`src/rtl/seq_shift_unit_if.sv`:
```
// Request/result bundle for seq_shift_unit: operand, op and shift amount in; result and status out.
// The requester drives the master side; the shift unit sits on the slave side.
interface seq_shift_unit_if #(
  parameter int N   = 32,
  parameter int SHW = 5
);
  logic           start;
  logic [2:0]     op;
  logic [N-1:0]   value;
  logic [SHW-1:0] shamt;
  logic           MSB;
  logic           LSB;
  logic [N-1:0]   Q;
  logic           busy;
  logic           done;
  logic           carry_out;

  modport master (
    output start, op, value, shamt, MSB, LSB,
    input  Q, busy, done, carry_out
  );

  modport slave (
    input  start, op, value, shamt, MSB, LSB,
    output Q, busy, done, carry_out
  );
endinterface

```
`src/rtl/seq_shift_unit.sv`:
```
// Multi-cycle shifter, up to STEP bits/cycle; done pulses ceil(shamt/STEP)+1 cycles after capture.
// start is taken only in IDLE/DONE and ignored while busy; all outputs are registered.
module seq_shift_unit #(
  parameter int N    = 32,
  parameter int SHW  = 5,
  parameter int STEP = 1
) (
  input  logic               CLK,
  input  logic               Clear,
  seq_shift_unit_if.slave    bus
);
  localparam int SW = SHW + 1;

  typedef enum logic [1:0] {IDLE, SHIFT, DONE} state_e;
  typedef enum logic [2:0] {
    OP_SLL = 3'd0, OP_SRL = 3'd1, OP_SRA = 3'd2, OP_ROL = 3'd3,
    OP_ROR = 3'd4, OP_SLS = 3'd5, OP_SRS = 3'd6, OP_RSV = 3'd7
  } op_e;

  state_e         state_q, state_nx;
  logic [N-1:0]   q_q, q_nx;
  logic           co_q, co_nx;
  logic [2:0]     op_q, op_nx;
  logic [SHW-1:0] rem_q, rem_nx;
  logic           busy_q, done_q;
  logic [SW-1:0]  step_s;
  logic [N-1:0]   sh_q;
  logic           sh_co;

  assign bus.Q         = q_q;
  assign bus.carry_out = co_q;
  assign bus.busy      = busy_q;
  assign bus.done      = done_q;

  // A STEP-bit shift is built from s single-bit shifts, so fill and carry rules stay per-bit.
  always_comb begin
    step_s = ({1'b0, rem_q} < SW'(STEP)) ? {1'b0, rem_q} : SW'(STEP);
    sh_q   = q_q;
    sh_co  = co_q;
    for (int i = 0; i < STEP; i++) begin
      if (SW'(i) < step_s) begin
        case (op_q)
          OP_SLL: begin sh_co = sh_q[N-1]; sh_q = {sh_q[N-2:0], 1'b0};       end
          OP_SRL: begin sh_co = sh_q[0];   sh_q = {1'b0, sh_q[N-1:1]};       end
          OP_SRA: begin sh_co = sh_q[0];   sh_q = {sh_q[N-1], sh_q[N-1:1]};  end
          OP_ROL: begin sh_co = sh_q[N-1]; sh_q = {sh_q[N-2:0], sh_q[N-1]};  end
          OP_ROR: begin sh_co = sh_q[0];   sh_q = {sh_q[0], sh_q[N-1:1]};    end
          OP_SLS: begin sh_co = sh_q[N-1]; sh_q = {sh_q[N-2:0], bus.LSB};    end
          OP_SRS: begin sh_co = sh_q[0];   sh_q = {bus.MSB, sh_q[N-1:1]};    end
          default: begin sh_co = 1'b0;     sh_q = sh_q;                      end
        endcase
      end
    end
  end

  always_comb begin
    state_nx = state_q;
    q_nx     = q_q;
    co_nx    = co_q;
    op_nx    = op_q;
    rem_nx   = rem_q;
    case (state_q)
      IDLE, DONE: begin
        if (bus.start) begin
          q_nx     = bus.value;
          co_nx    = 1'b0;
          op_nx    = bus.op;
          rem_nx   = bus.shamt;
          state_nx = (bus.shamt != '0) ? SHIFT : DONE;
        end else if (state_q == DONE) begin
          state_nx = IDLE;
        end
      end
      SHIFT: begin
        q_nx   = sh_q;
        co_nx  = sh_co;
        rem_nx = rem_q - step_s[SHW-1:0];
        if (rem_nx == '0) state_nx = DONE;
      end
      default: state_nx = IDLE;
    endcase
  end

  always_ff @(posedge CLK or negedge Clear) begin
    if (!Clear) begin
      state_q <= IDLE;
      q_q     <= '0;
      co_q    <= 1'b0;
      op_q    <= 3'd0;
      rem_q   <= '0;
      busy_q  <= 1'b0;
      done_q  <= 1'b0;
    end else begin
      state_q <= state_nx;
      q_q     <= q_nx;
      co_q    <= co_nx;
      op_q    <= op_nx;
      rem_q   <= rem_nx;
      busy_q  <= (state_nx == SHIFT);
      done_q  <= (state_nx == DONE);
    end
  end
endmodule

```
`src/flat_wrapper.sv`:
```
// flat-port wrapper written by rule: the top's interface ports become plain ports
module seq_shift_unit_flat 
#(
  parameter int N    = 32,
  parameter int SHW  = 5,
  parameter int STEP = 1
)
  (CLK, Clear, bus_start, bus_op, bus_value, bus_shamt, bus_MSB, bus_LSB, bus_Q, bus_busy, bus_done, bus_carry_out);
  seq_shift_unit_if #(.N(N), .SHW(SHW)) bus_i ();
  input  logic CLK;
  input  logic Clear;
  input wire logic [$bits(bus_i.start)-1:0] bus_start;
  input wire logic [$bits(bus_i.op)-1:0] bus_op;
  input wire logic [$bits(bus_i.value)-1:0] bus_value;
  input wire logic [$bits(bus_i.shamt)-1:0] bus_shamt;
  input wire logic [$bits(bus_i.MSB)-1:0] bus_MSB;
  input wire logic [$bits(bus_i.LSB)-1:0] bus_LSB;
  output wire logic [$bits(bus_i.Q)-1:0] bus_Q;
  output wire logic [$bits(bus_i.busy)-1:0] bus_busy;
  output wire logic [$bits(bus_i.done)-1:0] bus_done;
  output wire logic [$bits(bus_i.carry_out)-1:0] bus_carry_out;
  assign bus_i.start = bus_start;
  assign bus_i.op = bus_op;
  assign bus_i.value = bus_value;
  assign bus_i.shamt = bus_shamt;
  assign bus_i.MSB = bus_MSB;
  assign bus_i.LSB = bus_LSB;
  assign bus_Q = bus_i.Q;
  assign bus_busy = bus_i.busy;
  assign bus_done = bus_i.done;
  assign bus_carry_out = bus_i.carry_out;
  seq_shift_unit #(.N(N), .SHW(SHW), .STEP(STEP)) u_core (.CLK(CLK), .Clear(Clear), .bus(bus_i));
endmodule
```
`config.mk`:
```
export PLATFORM = ihp-sg13g2
export DESIGN_NAME = seq_shift_unit_flat
export DESIGN_NICKNAME = d
export VERILOG_FILES = /design/src/rtl/seq_shift_unit_if.sv /design/src/rtl/seq_shift_unit.sv /design/src/flat_wrapper.sv
export SDC_FILE = /design/constraint.sdc
export NUM_CORES = 1
export LEC_CHECK = 0
export ABC_AREA = 1
export BUFFER_PORTS_ARGS = -buffer_cell sg13g2_buf_2
export CAP_MARGIN = 15
export CELL_PAD_IN_SITES_DETAIL_PLACEMENT = 1
export CELL_PAD_IN_SITES_GLOBAL_PLACEMENT = 1
export CORE_ASPECT_RATIO = 0.9
export CORE_MARGIN = 20
export CORE_UTILIZATION = 42
export DETAILED_ROUTE_END_ITERATION = 7
export PLACE_DENSITY_LB_ADDON = 0.1
export SLEW_MARGIN = 20
export SYNTH_ARGS = -nofsm -noshare
export SYNTH_HDL_FRONTEND = slang
export SYNTH_SLANG_ARGS = --single-unit
export TNS_END_PERCENT = 100
```
`constraint.sdc`:
```
create_clock -name CLK -period 1.2 [get_ports CLK]
set_input_delay 0.12 -clock CLK [delete_from_list [all_inputs] [get_ports CLK]]
set_output_delay 0.12 -clock CLK [all_outputs]
set_load 0.05 [all_outputs]
```
==> metrics, run 1 <==
min cycle time layout about 1.2 ns; Clock transition at path regs 0.04 ns; reg2reg start u_core.bus.busy$_DFF_PN0_; Layout Area Growth over Synthesis 22.9%; min-delay worst type primary input to flip-flop; Mean Syn Cell Area between 10 and 15 um2; Final Routed Wirelength around 14 mm; first-pass GRT wire length 21.0 mm; hold_buf cts 0; share of layout cells above drive strength 1 0.400; initial core utilization 0.447; clk sinks 43; Arr. time, crit path between 1 and 1.5 ns; Rel. slew slack 0.900; GRT overflow 0; Root Driver buf_4; post-DP HPWL between 10 and 15 mm; # diodes 0; Crit Path Class flip-flop to flip-flop; Reg area 2110 um2; critical path capture point type flip-flop; gpl congestion ~0.52; vias in the first global route roughly 3200; most common cell after layout, fill and taps aside buf_2; Syn Inst Count about 400; Avg WL per Cell about 25 um; filler cell count about 940; Yosys cell types 22; io pins 80; Final Hold Fails 0; tap cells 0; synthesized area approximately 5500 um2; Synth Net Count 447; Startpoint Class flip-flop; Tcrit/Tclk final 0.978; vias between 2000 and 3000; Slew Viols, Final 0; worst-case reg-to-reg path depth 11; Worst EP required 1.32 ns; Worst Tran Pin Value around 0.25 ns; worst hold stages 3; RSZ-0062 raised after global routing true; CP Launch Point u_core.bus.busy$_DFF_PN0_; DRT Pass-1 Iters 4; CTS tree done; non-filler instance count after layout around 540; die area around 24000 um2; WL Metal4 between 100 and 150 um; Port Buffers 79; sequential fraction of the synthesis area 0.385; largest net degree at the start of global routing 9; Hold Crit Start bus_op[2]; H-tree depth 3; Final Skew between 0.007 and 0.008 ns; core area approximately 12000 um2; YS warnings 1; Multi-input gate area 2890 um2; final setup fails 0; post-route ant nets 0; initial antenna violation count 0; status completed; max-cap viol count 0; most frequent cells in the layout buf_2 (89), nand2_1 (84), nand3_1 (67); DRC violation count after routing 0; final net count a little under 600; gr usage total 0.0761; length of routed Metal3 wiring slightly below 6 mm; DP Cell Count ~500; WL Metal2 between 7 and 8 mm; Die Wd roughly 160 um; CTS Buffer Depth 2; critical-path maximum fanout 7; die height ~150 um; row cnt 27; Clock Latency Late Sink around 0.24 ns; 1st-iter DRT viols 155; via/cell ratio roughly 5.5; #FFs+latches synth 43; CTS Buf Count 9; reg2reg setup slack between 0.02 and 0.03 ns; max-fanout violation count 0; FMAX 0.852 GHz
## metrics by stage
step | setup TNS, ns | hold slack [ns] | setup slack, ns | utilization | area [um2]
after detailed placement | -1.23 | 0.293 | -0.188 | 0.513 | 6280
after global routing | -0.319 | 0.0424 | -0.0364 | 0.549 | 6730
final | 0 | 0.0683 | 0.0266 | 0.549 | 6730
after CTS | 0 | 0.0528 | 0.00190 | 0.534 | 6540
after global placement | 0 | 0.282 | 0.0106 | 0.512 | 6270
after floorplan | 0 | 0.217 | 0.0263 | - | 5480
## worst max-delay path: stages, from the launching register on
cell      delay (ns)
dfrbpq_2        0.21
inv_4           0.03
nor2_2          0.07
buf_8           0.09
nand4_1         0.12
buf_2           0.12
nand2_2         0.10
buf_8           0.11
buf_1           0.09
nor2_2          0.04
nand2_2         0.04
nand2_2         0.04
## layout make-up
| class | instances | share of cell area |
|---|---|---|
| clock buffer | 9 | 0.0194 |
| timing repair buffer | 151 | 0.221 |
| clock inverter | 5 | 0.00404 |
| multi-input combinational | 321 | 0.429 |
| inverter | 14 | 0.0132 |
| sequential | 43 | 0.313 |
## path summary, 6_finish.rpt
check	endpoint
worst max-delay path	u_core.bus.Q[29]$_DFFE_PN0P_
worst min-delay path	u_core.op_q[2]$_DFFE_PN0P_
worst max register to register	u_core.bus.Q[29]$_DFFE_PN0P_
worst min register to register	u_core.rem_q[4]$_DFFE_PN0P_
max in group asynchronous	u_core.bus.Q[28]$_DFFE_PN0P_
min in group asynchronous	u_core.op_q[1]$_DFFE_PN0P_
## synthesized netlist by cell type, drive strengths merged
| master | n | area (um2) |
|---|---|---|
| nor2 | 74 | 657 |
| nand2b | 3 | 27.2 |
| a21oi | 7 | 63.5 |
| mux2 | 1 | 18.1 |
| nand3 | 67 | 608 |
| buf | 24 | 399 |
| xnor2 | 1 | 14.5 |
| nand4 | 3 | 32.7 |
| nor2b | 4 | 36.3 |
| nand2 | 147 | 1290 |
| inv | 14 | 88.9 |
| o21ai | 9 | 81.6 |
| dfrbpq | 43 | 2110 |
| nor3 | 5 | 52.6 |
## metal layers
| metal | global-route usage | up-vias | share of wire |
|---|---|---|---|
| Metal3 | 0.125 | 46 | 0.44 |
| Metal1 | - | 1598 | - |
| Metal2 | 0.187 | 1322 | 0.55 |
| Metal4 | 0.000388 | 0 | 0.011 |
| Metal5 | 0 | - | 0 |
## what timing repair did
action	4_1_cts	5_1_grt
endpoints found under the setup margin	26	31
pin swaps	4	10
gates cloned	0	0
hold endpoints to repair	0	0
setup buffers	12	11
resized for setup	7	21
## registers in the layout (all words and copies together) (netlist names)
name,cells
u_core.rem_q,5
u_core.bus.busy,1
u_core.op_q,3
u_core.bus.Q,32
u_core.bus.carry_out,1
u_core.bus.done,1
## cell families after synthesis
| logic type | share of synthesized area |
|---|---|
| XOR/XNOR | 0.00265 |
| AO/OA/AOI/OAI | 0.0265 |
| multiplexers | 0.00331 |
| buffers and inverters | 0.0891 |
| AND/OR/NAND/NOR | 0.494 |
| flip-flops | 0.385 |
Power of run 1 is not shown: default switching activity piles up to over one toggle a cycle in this logic, so the estimate is an artifact.
==> run 2: changes to the inputs <==
Settings changed: CORE_MARGIN 20 to 25, PLACE_DENSITY from default to 0.91, PLACE_DENSITY_LB_ADDON 0.1 to default.
==> run 2 against run 1 <==
  * Register-to-register slack improved by 0.02 ns
  * Global-route usage fell by 0.86 points
  * Worst hold slack got worse by 0.0043 ns
  * Critical path depth fell by 3
  * Die area rose by 13%
==> metrics, run 2 (synthesized netlist as in run 1, its figures left out) <==
FMAX 0.870 GHz (+2.0%); share of layout cells above drive strength 1 0.410 (+0.0106); Layout Area Growth over Synthesis 20.2%; Worst Tran Pin Value 0.252 ns (+0.00178 ns); vias in the first global route 3085 (-3.6%); Clock transition at path regs 0.05 ns (about the same); initial core utilization 0.433 (-0.0142); max-cap viol count 0 (unchanged); status completed; row cnt 28 (+3.7%); Die Wd 170 um (+6.2%); CTS tree done; io pins 80 (unchanged); die area 27000 um2 (+13%); Rel. slew slack 0.900 (about the same); gr usage total 0.0675 (-0.00862); DRT Pass-1 Iters 4 (unchanged); largest net degree at the start of global routing 9 (unchanged); DRC violation count after routing 0 (unchanged); worst setup margin 0.0500 ns (+0.0235 ns); min cycle time layout 1.15 ns (-0.0235 ns); gpl congestion 0.527 (+1.8%); CTS Buffer Depth 2 (unchanged); tap cells 0 (unchanged); CTS Buf Count 9 (unchanged); Clock Latency Late Sink 0.24 ns (about the same); Largest delay share family, worst path simple AND/OR/NAND/NOR gates; filler cell count 970 (+3.0%); pre-CTS setup slack 0.00745 ns (+0.195 ns); final setup fails 0 (unchanged); 1st-iter DRT viols 202 (+30%); GRT overflow 0 (unchanged); H-tree depth 3 (unchanged); Startpoint Class flip-flop; most frequent cells in the layout buf_2 (92), nand2_1 (84), nand3_1 (67); final net count 571 (-2.4%); post-route ant nets 0 (unchanged); critical-path maximum fanout 6 (-1); clk sinks 43 (unchanged); post-DP HPWL 10.9 mm (+4.5%); vias 2881 (-2.9%); CP Buf/Inv Count 3 (-2); initial antenna violation count 0 (unchanged); first-pass GRT wire length 20.4 mm (-2.6%); Avg WL per Cell 25.7 um (+3.4%); Critical Path Slowest Stage Cell dfrbpq_2; critical path capture point type flip-flop; cell mode on critical path nand2_2; Tcrit/Tclk final 0.958 (-0.0196); core area 12700 um2 (+3.3%); Largest stage delay, worst path 0.21 ns (about the same); critical path cell sequence inv_4 -> nor2_2 -> nand4_1 -> nand2_2 -> buf_8 -> buf_2 -> nand2_1 -> nand2_2; max reg flops 32 (unchanged); most common cell after layout, fill and taps aside buf_2; Crit Path Class flip-flop to flip-flop; Slew Viols, Final 0 (unchanged); Arr. time, crit path 1.27 ns (-0.02 ns); Worst EP required 1.32 ns (about the same); Final Skew 0.00634 ns (-0.00116 ns); Final Routed Wirelength 13.6 mm (+0.72%); max-fanout violation count 0 (unchanged); # diodes 0 (unchanged); Port Buffers 79 (unchanged); Root Driver buf_4; hold_buf cts 0 (unchanged); via/cell ratio 5.45 (-0.30%); Final Hold Fails 0 (unchanged); min-delay worst type primary input to flip-flop; die height 158 um (+6.7%)
## run 2: changes by cell type in the layout (fill, tap and decap cells not counted), sizes merged
cell	previous run	this run
buf	160	146
## run 2: cell type report
class | instances | area [um2] | area share
clock buffers | 9 | 131 | 0.0198
clock inverters | 5 | 27.2 | 0.00413
inverters | 14 | 92.5 | 0.0140
multi-input cells | 321 | 2890 | 0.438
flip-flops and latches | 43 | 2110 | 0.321
repair buffers | 137 | 1340 | 0.203
## run 2: per-stage QoR
stage	setup TNS (ns)	std cells	hold slack (ns)	utilization	instance area [um2]
after CTS	0	521	0.0456	0.507	6410
final	0	529	0.0640	0.521	6590
after global routing	-0.00404	529	0.0379	0.521	6590
after detailed placement	0	506	0.288	0.493	6230
after global placement	0	506	0.278	0.493	6230
after floorplan	0	402	0.217	-	5480
## run 2: repair_timing
| action | in CTS | in global routing |
|---|---|---|
| endpoints found under the setup margin | 6 | 31 |
| gates resized for setup | 3 | 29 |
| pin swaps | 0 | 4 |
| setup buffers | 1 | 8 |
## run 2: tightest hold or removal path, stage by stage
cell     delay [ns]
buf_2          0.06
nor2_1         0.06
a21oi_1        0.03
## run 2: worst paths after layout
| kind | slack [ns] | start | cells past startpoint | endpoint |
|---|---|---|---|---|
| max | 0.05 | u_core.bus.busy$_DFF_PN0_ | 8 | u_core.bus.Q[16]$_DFFE_PN0P_ |
| min | 0.06 | bus_op[0] | 3 | u_core.op_q[0]$_DFFE_PN0P_ |
| max reg2reg | 0.05 | u_core.bus.busy$_DFF_PN0_ | 8 | u_core.bus.Q[16]$_DFFE_PN0P_ |
| min reg2reg | 0.29 | u_core.rem_q[4]$_DFFE_PN0P_ | 2 | u_core.rem_q[4]$_DFFE_PN0P_ |
| max in group asynchronous | 0.59 | Clear | 3 | u_core.bus.Q[9]$_DFFE_PN0P_ |
| min in group asynchronous | 0.12 | Clear | 1 | u_core.bus.Q[31]$_DFFE_PN0P_ |
## run 2: metal layers
metal | routed length (um) | global-route usage
Metal2 | 7640 | 0.174
Metal3 | 5800 | 0.104
Metal4 | 177 | 0
Metal5 | 0 | 0
Power of run 2 is left out for the same reason.
==> run 3: changes to the inputs <==
Settings changed: CORE_UTILIZATION 42 to 38, PLACE_DENSITY 0.91 to 0.87.
Clock period 1.2 ns to 1 ns, I/O delays scaled along.
==> run 3 against run 2 <==
  * Register-to-register slack lost 0.17 ns
  * Setup slack lost 0.17 ns
  * First-iteration DRC count increased by 2.0%
  * Critical path depth increased by 2
  * Count of clock-buffer cells in the layout is 2 higher
  * The flow now finishes with violations (negative setup slack)
  * Routed wire length up 6.6%
  * Critical path type unchanged
  * Largest cell class unchanged
  * Die area up 7.3%
  * Sequential cell count unchanged
==> metrics, run 3 (synthesized netlist as in run 1, its figures left out) <==
status finished, violations left; failing checks negative setup slack; die height 164 um (+3.5%); final setup fails 32 (+32); fin util 0.518 (-0.00236); io pins 80 (unchanged); Clock Latency Late Sink 0.24 ns (about the same); Root Driver buf_4; max-cap viol count 0 (unchanged); RSZ-0062 raised after global routing true; DRC violation count after routing 0 (unchanged); placed cell areas 6570 um2 (+5.4%); Die Wd 177 um (+3.6%); Tcrit/Tclk final 1.12 (+0.161); Final Hold Fails 0 (unchanged); gr usage total 0.0673 (-0.000237); post-route setup TNS -3.07 ns (-3.07 ns); post-route ant nets 0 (unchanged); DP Cell Count 525 (+3.8%); Port Buffers 79 (unchanged); Worst EP required 1.12 ns (-0.20 ns); Crit Path Class flip-flop to flip-flop; Arr. time, crit path 1.24 ns (-0.03 ns); initial antenna violation count 0 (unchanged); # diodes 0 (unchanged); Final Skew 0.00506 ns (-0.00127 ns); Largest stage delay, worst path 0.20 ns (about the same); most common cell after layout, fill and taps aside buf_2; Worst Tran Pin Value 0.260 ns (+0.00793 ns); H-tree depth 3 (unchanged); CTS Buf Count 9 (unchanged); FMAX 0.893 GHz (+2.7%); Rel. slew slack 0.896 (-0.00316); row cnt 29 (+3.6%); CTS tree done; post-DP HPWL 11.5 mm (+5.5%); max reg flops 32 (unchanged); CP Buf/Inv Count 5 (+2); via/cell ratio 5.47 (+0.53%); Final Routed Wirelength 14.5 mm (+6.6%); most frequent cells in the layout buf_2 (98), nand2_2 (75), nand2_1 (72); worst setup margin -0.119 ns (-0.169 ns); largest net degree at the start of global routing 9 (unchanged); vias 3044 (+5.7%); min-delay worst type primary input to flip-flop; max-fanout violation count 0 (unchanged); Startpoint Class flip-flop; core area 13800 um2 (+9.0%); share of layout cells above drive strength 1 0.450 (+0.0394); critical path cell sequence inv_4 -> nor2_2 -> buf_2 -> nand4_1 -> buf_1 -> buf_1 -> buf_1 -> nand3_1 -> nand2_1 -> nand2_1; initial core utilization 0.397 (-0.0357); critical-path maximum fanout 4 (-2); Layout Area Growth over Synthesis 30.4%; non-filler instance count after layout 556 (+5.1%); vias in the first global route 3241 (+5.1%); Critical Path Slowest Stage Cell dfrbpq_2; clk sinks 43 (unchanged); cell mode on critical path buf_1; gpl congestion 0.510 (-3.1%); first-pass GRT wire length 22.1 mm (+8.2%); Clock transition at path regs 0.05 ns (about the same); Slew Viols, Final 0 (unchanged); final net count 596 (+4.4%); GRT overflow 0 (unchanged); CTS Buffer Depth 2 (unchanged); tap cells 0 (unchanged); DRT Pass-1 Iters 4 (unchanged); Largest delay share family, worst path simple AND/OR/NAND/NOR gates; Avg WL per Cell 26.1 um (+1.4%); 1st-iter DRT viols 206 (+2.0%); fin area 7150 um2 (+8.5%); die area 28900 um2 (+7.3%); hold_buf cts 0 (unchanged); critical path capture point type flip-flop; min cycle time layout 1.12 ns (-0.0305 ns)
-- run 3: changes by cell type in the layout (fill, tap and decap cells not counted), sizes merged --
cell	delta
buf	+27
-- run 3: path summary, 6_finish.rpt --
path / startpoint / to / slack [ns] / cells past startpoint
worst min-delay path: bus_shamt[4] / u_core.rem_q[4]$_DFFE_PN0P_ / 0.04 / 3
max in group asynchronous: Clear / u_core.bus.Q[4]$_DFFE_PN0P_ / 0.57 / 3
worst max register to register: u_core.bus.busy$_DFF_PN0_ / u_core.bus.Q[31]$_DFFE_PN0P_ / -0.12 / 10
worst max-delay path: u_core.bus.busy$_DFF_PN0_ / u_core.bus.Q[31]$_DFFE_PN0P_ / -0.12 / 10
worst min register to register: u_core.rem_q[4]$_DFFE_PN0P_ / u_core.rem_q[4]$_DFFE_PN0P_ / 0.30 / 2
min in group asynchronous: Clear / u_core.rem_q[0]$_DFFE_PN0P_ / 0.10 / 1
-- run 3: area by class of cell --
type | count | area, um2
clock buffer | 11 | 145
clock inverter | 5 | 27.2
multi-input combinational | 321 | 2940
fill | 1045 | 6640
timing repair buffer | 162 | 1830
inverter | 14 | 88.9
sequential | 43 | 2110
-- run 3: worst min-delay path, cell delays in order --
cell and delay [ns]:
buf_2 0.06, nand2_1 0.04, nand2_1 0.04
-- run 3: metrics by stage --
step                      worst slack [ns]  hold slack, ns
after detailed placement            -0.125           0.282
after floorplan                    -0.0787           0.197
after global routing                -0.193          0.0185
after CTS                           -0.114          0.0275
after global placement             -0.0722           0.282
final                               -0.119          0.0374
-- run 3: per-layer routing --
layer	GRT usage	up-vias	part of all wire	wire, um
Metal1	-	1619	-	-
Metal2	0.173	1393	0.56	8110
Metal3	0.102	32	0.43	6220
Metal4	0.00298	0	0.013	193
Metal5	0	-	0	0
-- run 3: timing repair --
item                                   4_1_cts  5_1_grt
resized for setup                           17       27
endpoints found under the hold margin        0        0
pin swaps                                    3       13
setup endpoints to repair                   34       36
gates cloned                                 0        0
setup buffers                               11        8
Power of run 3 is left out for the same reason.
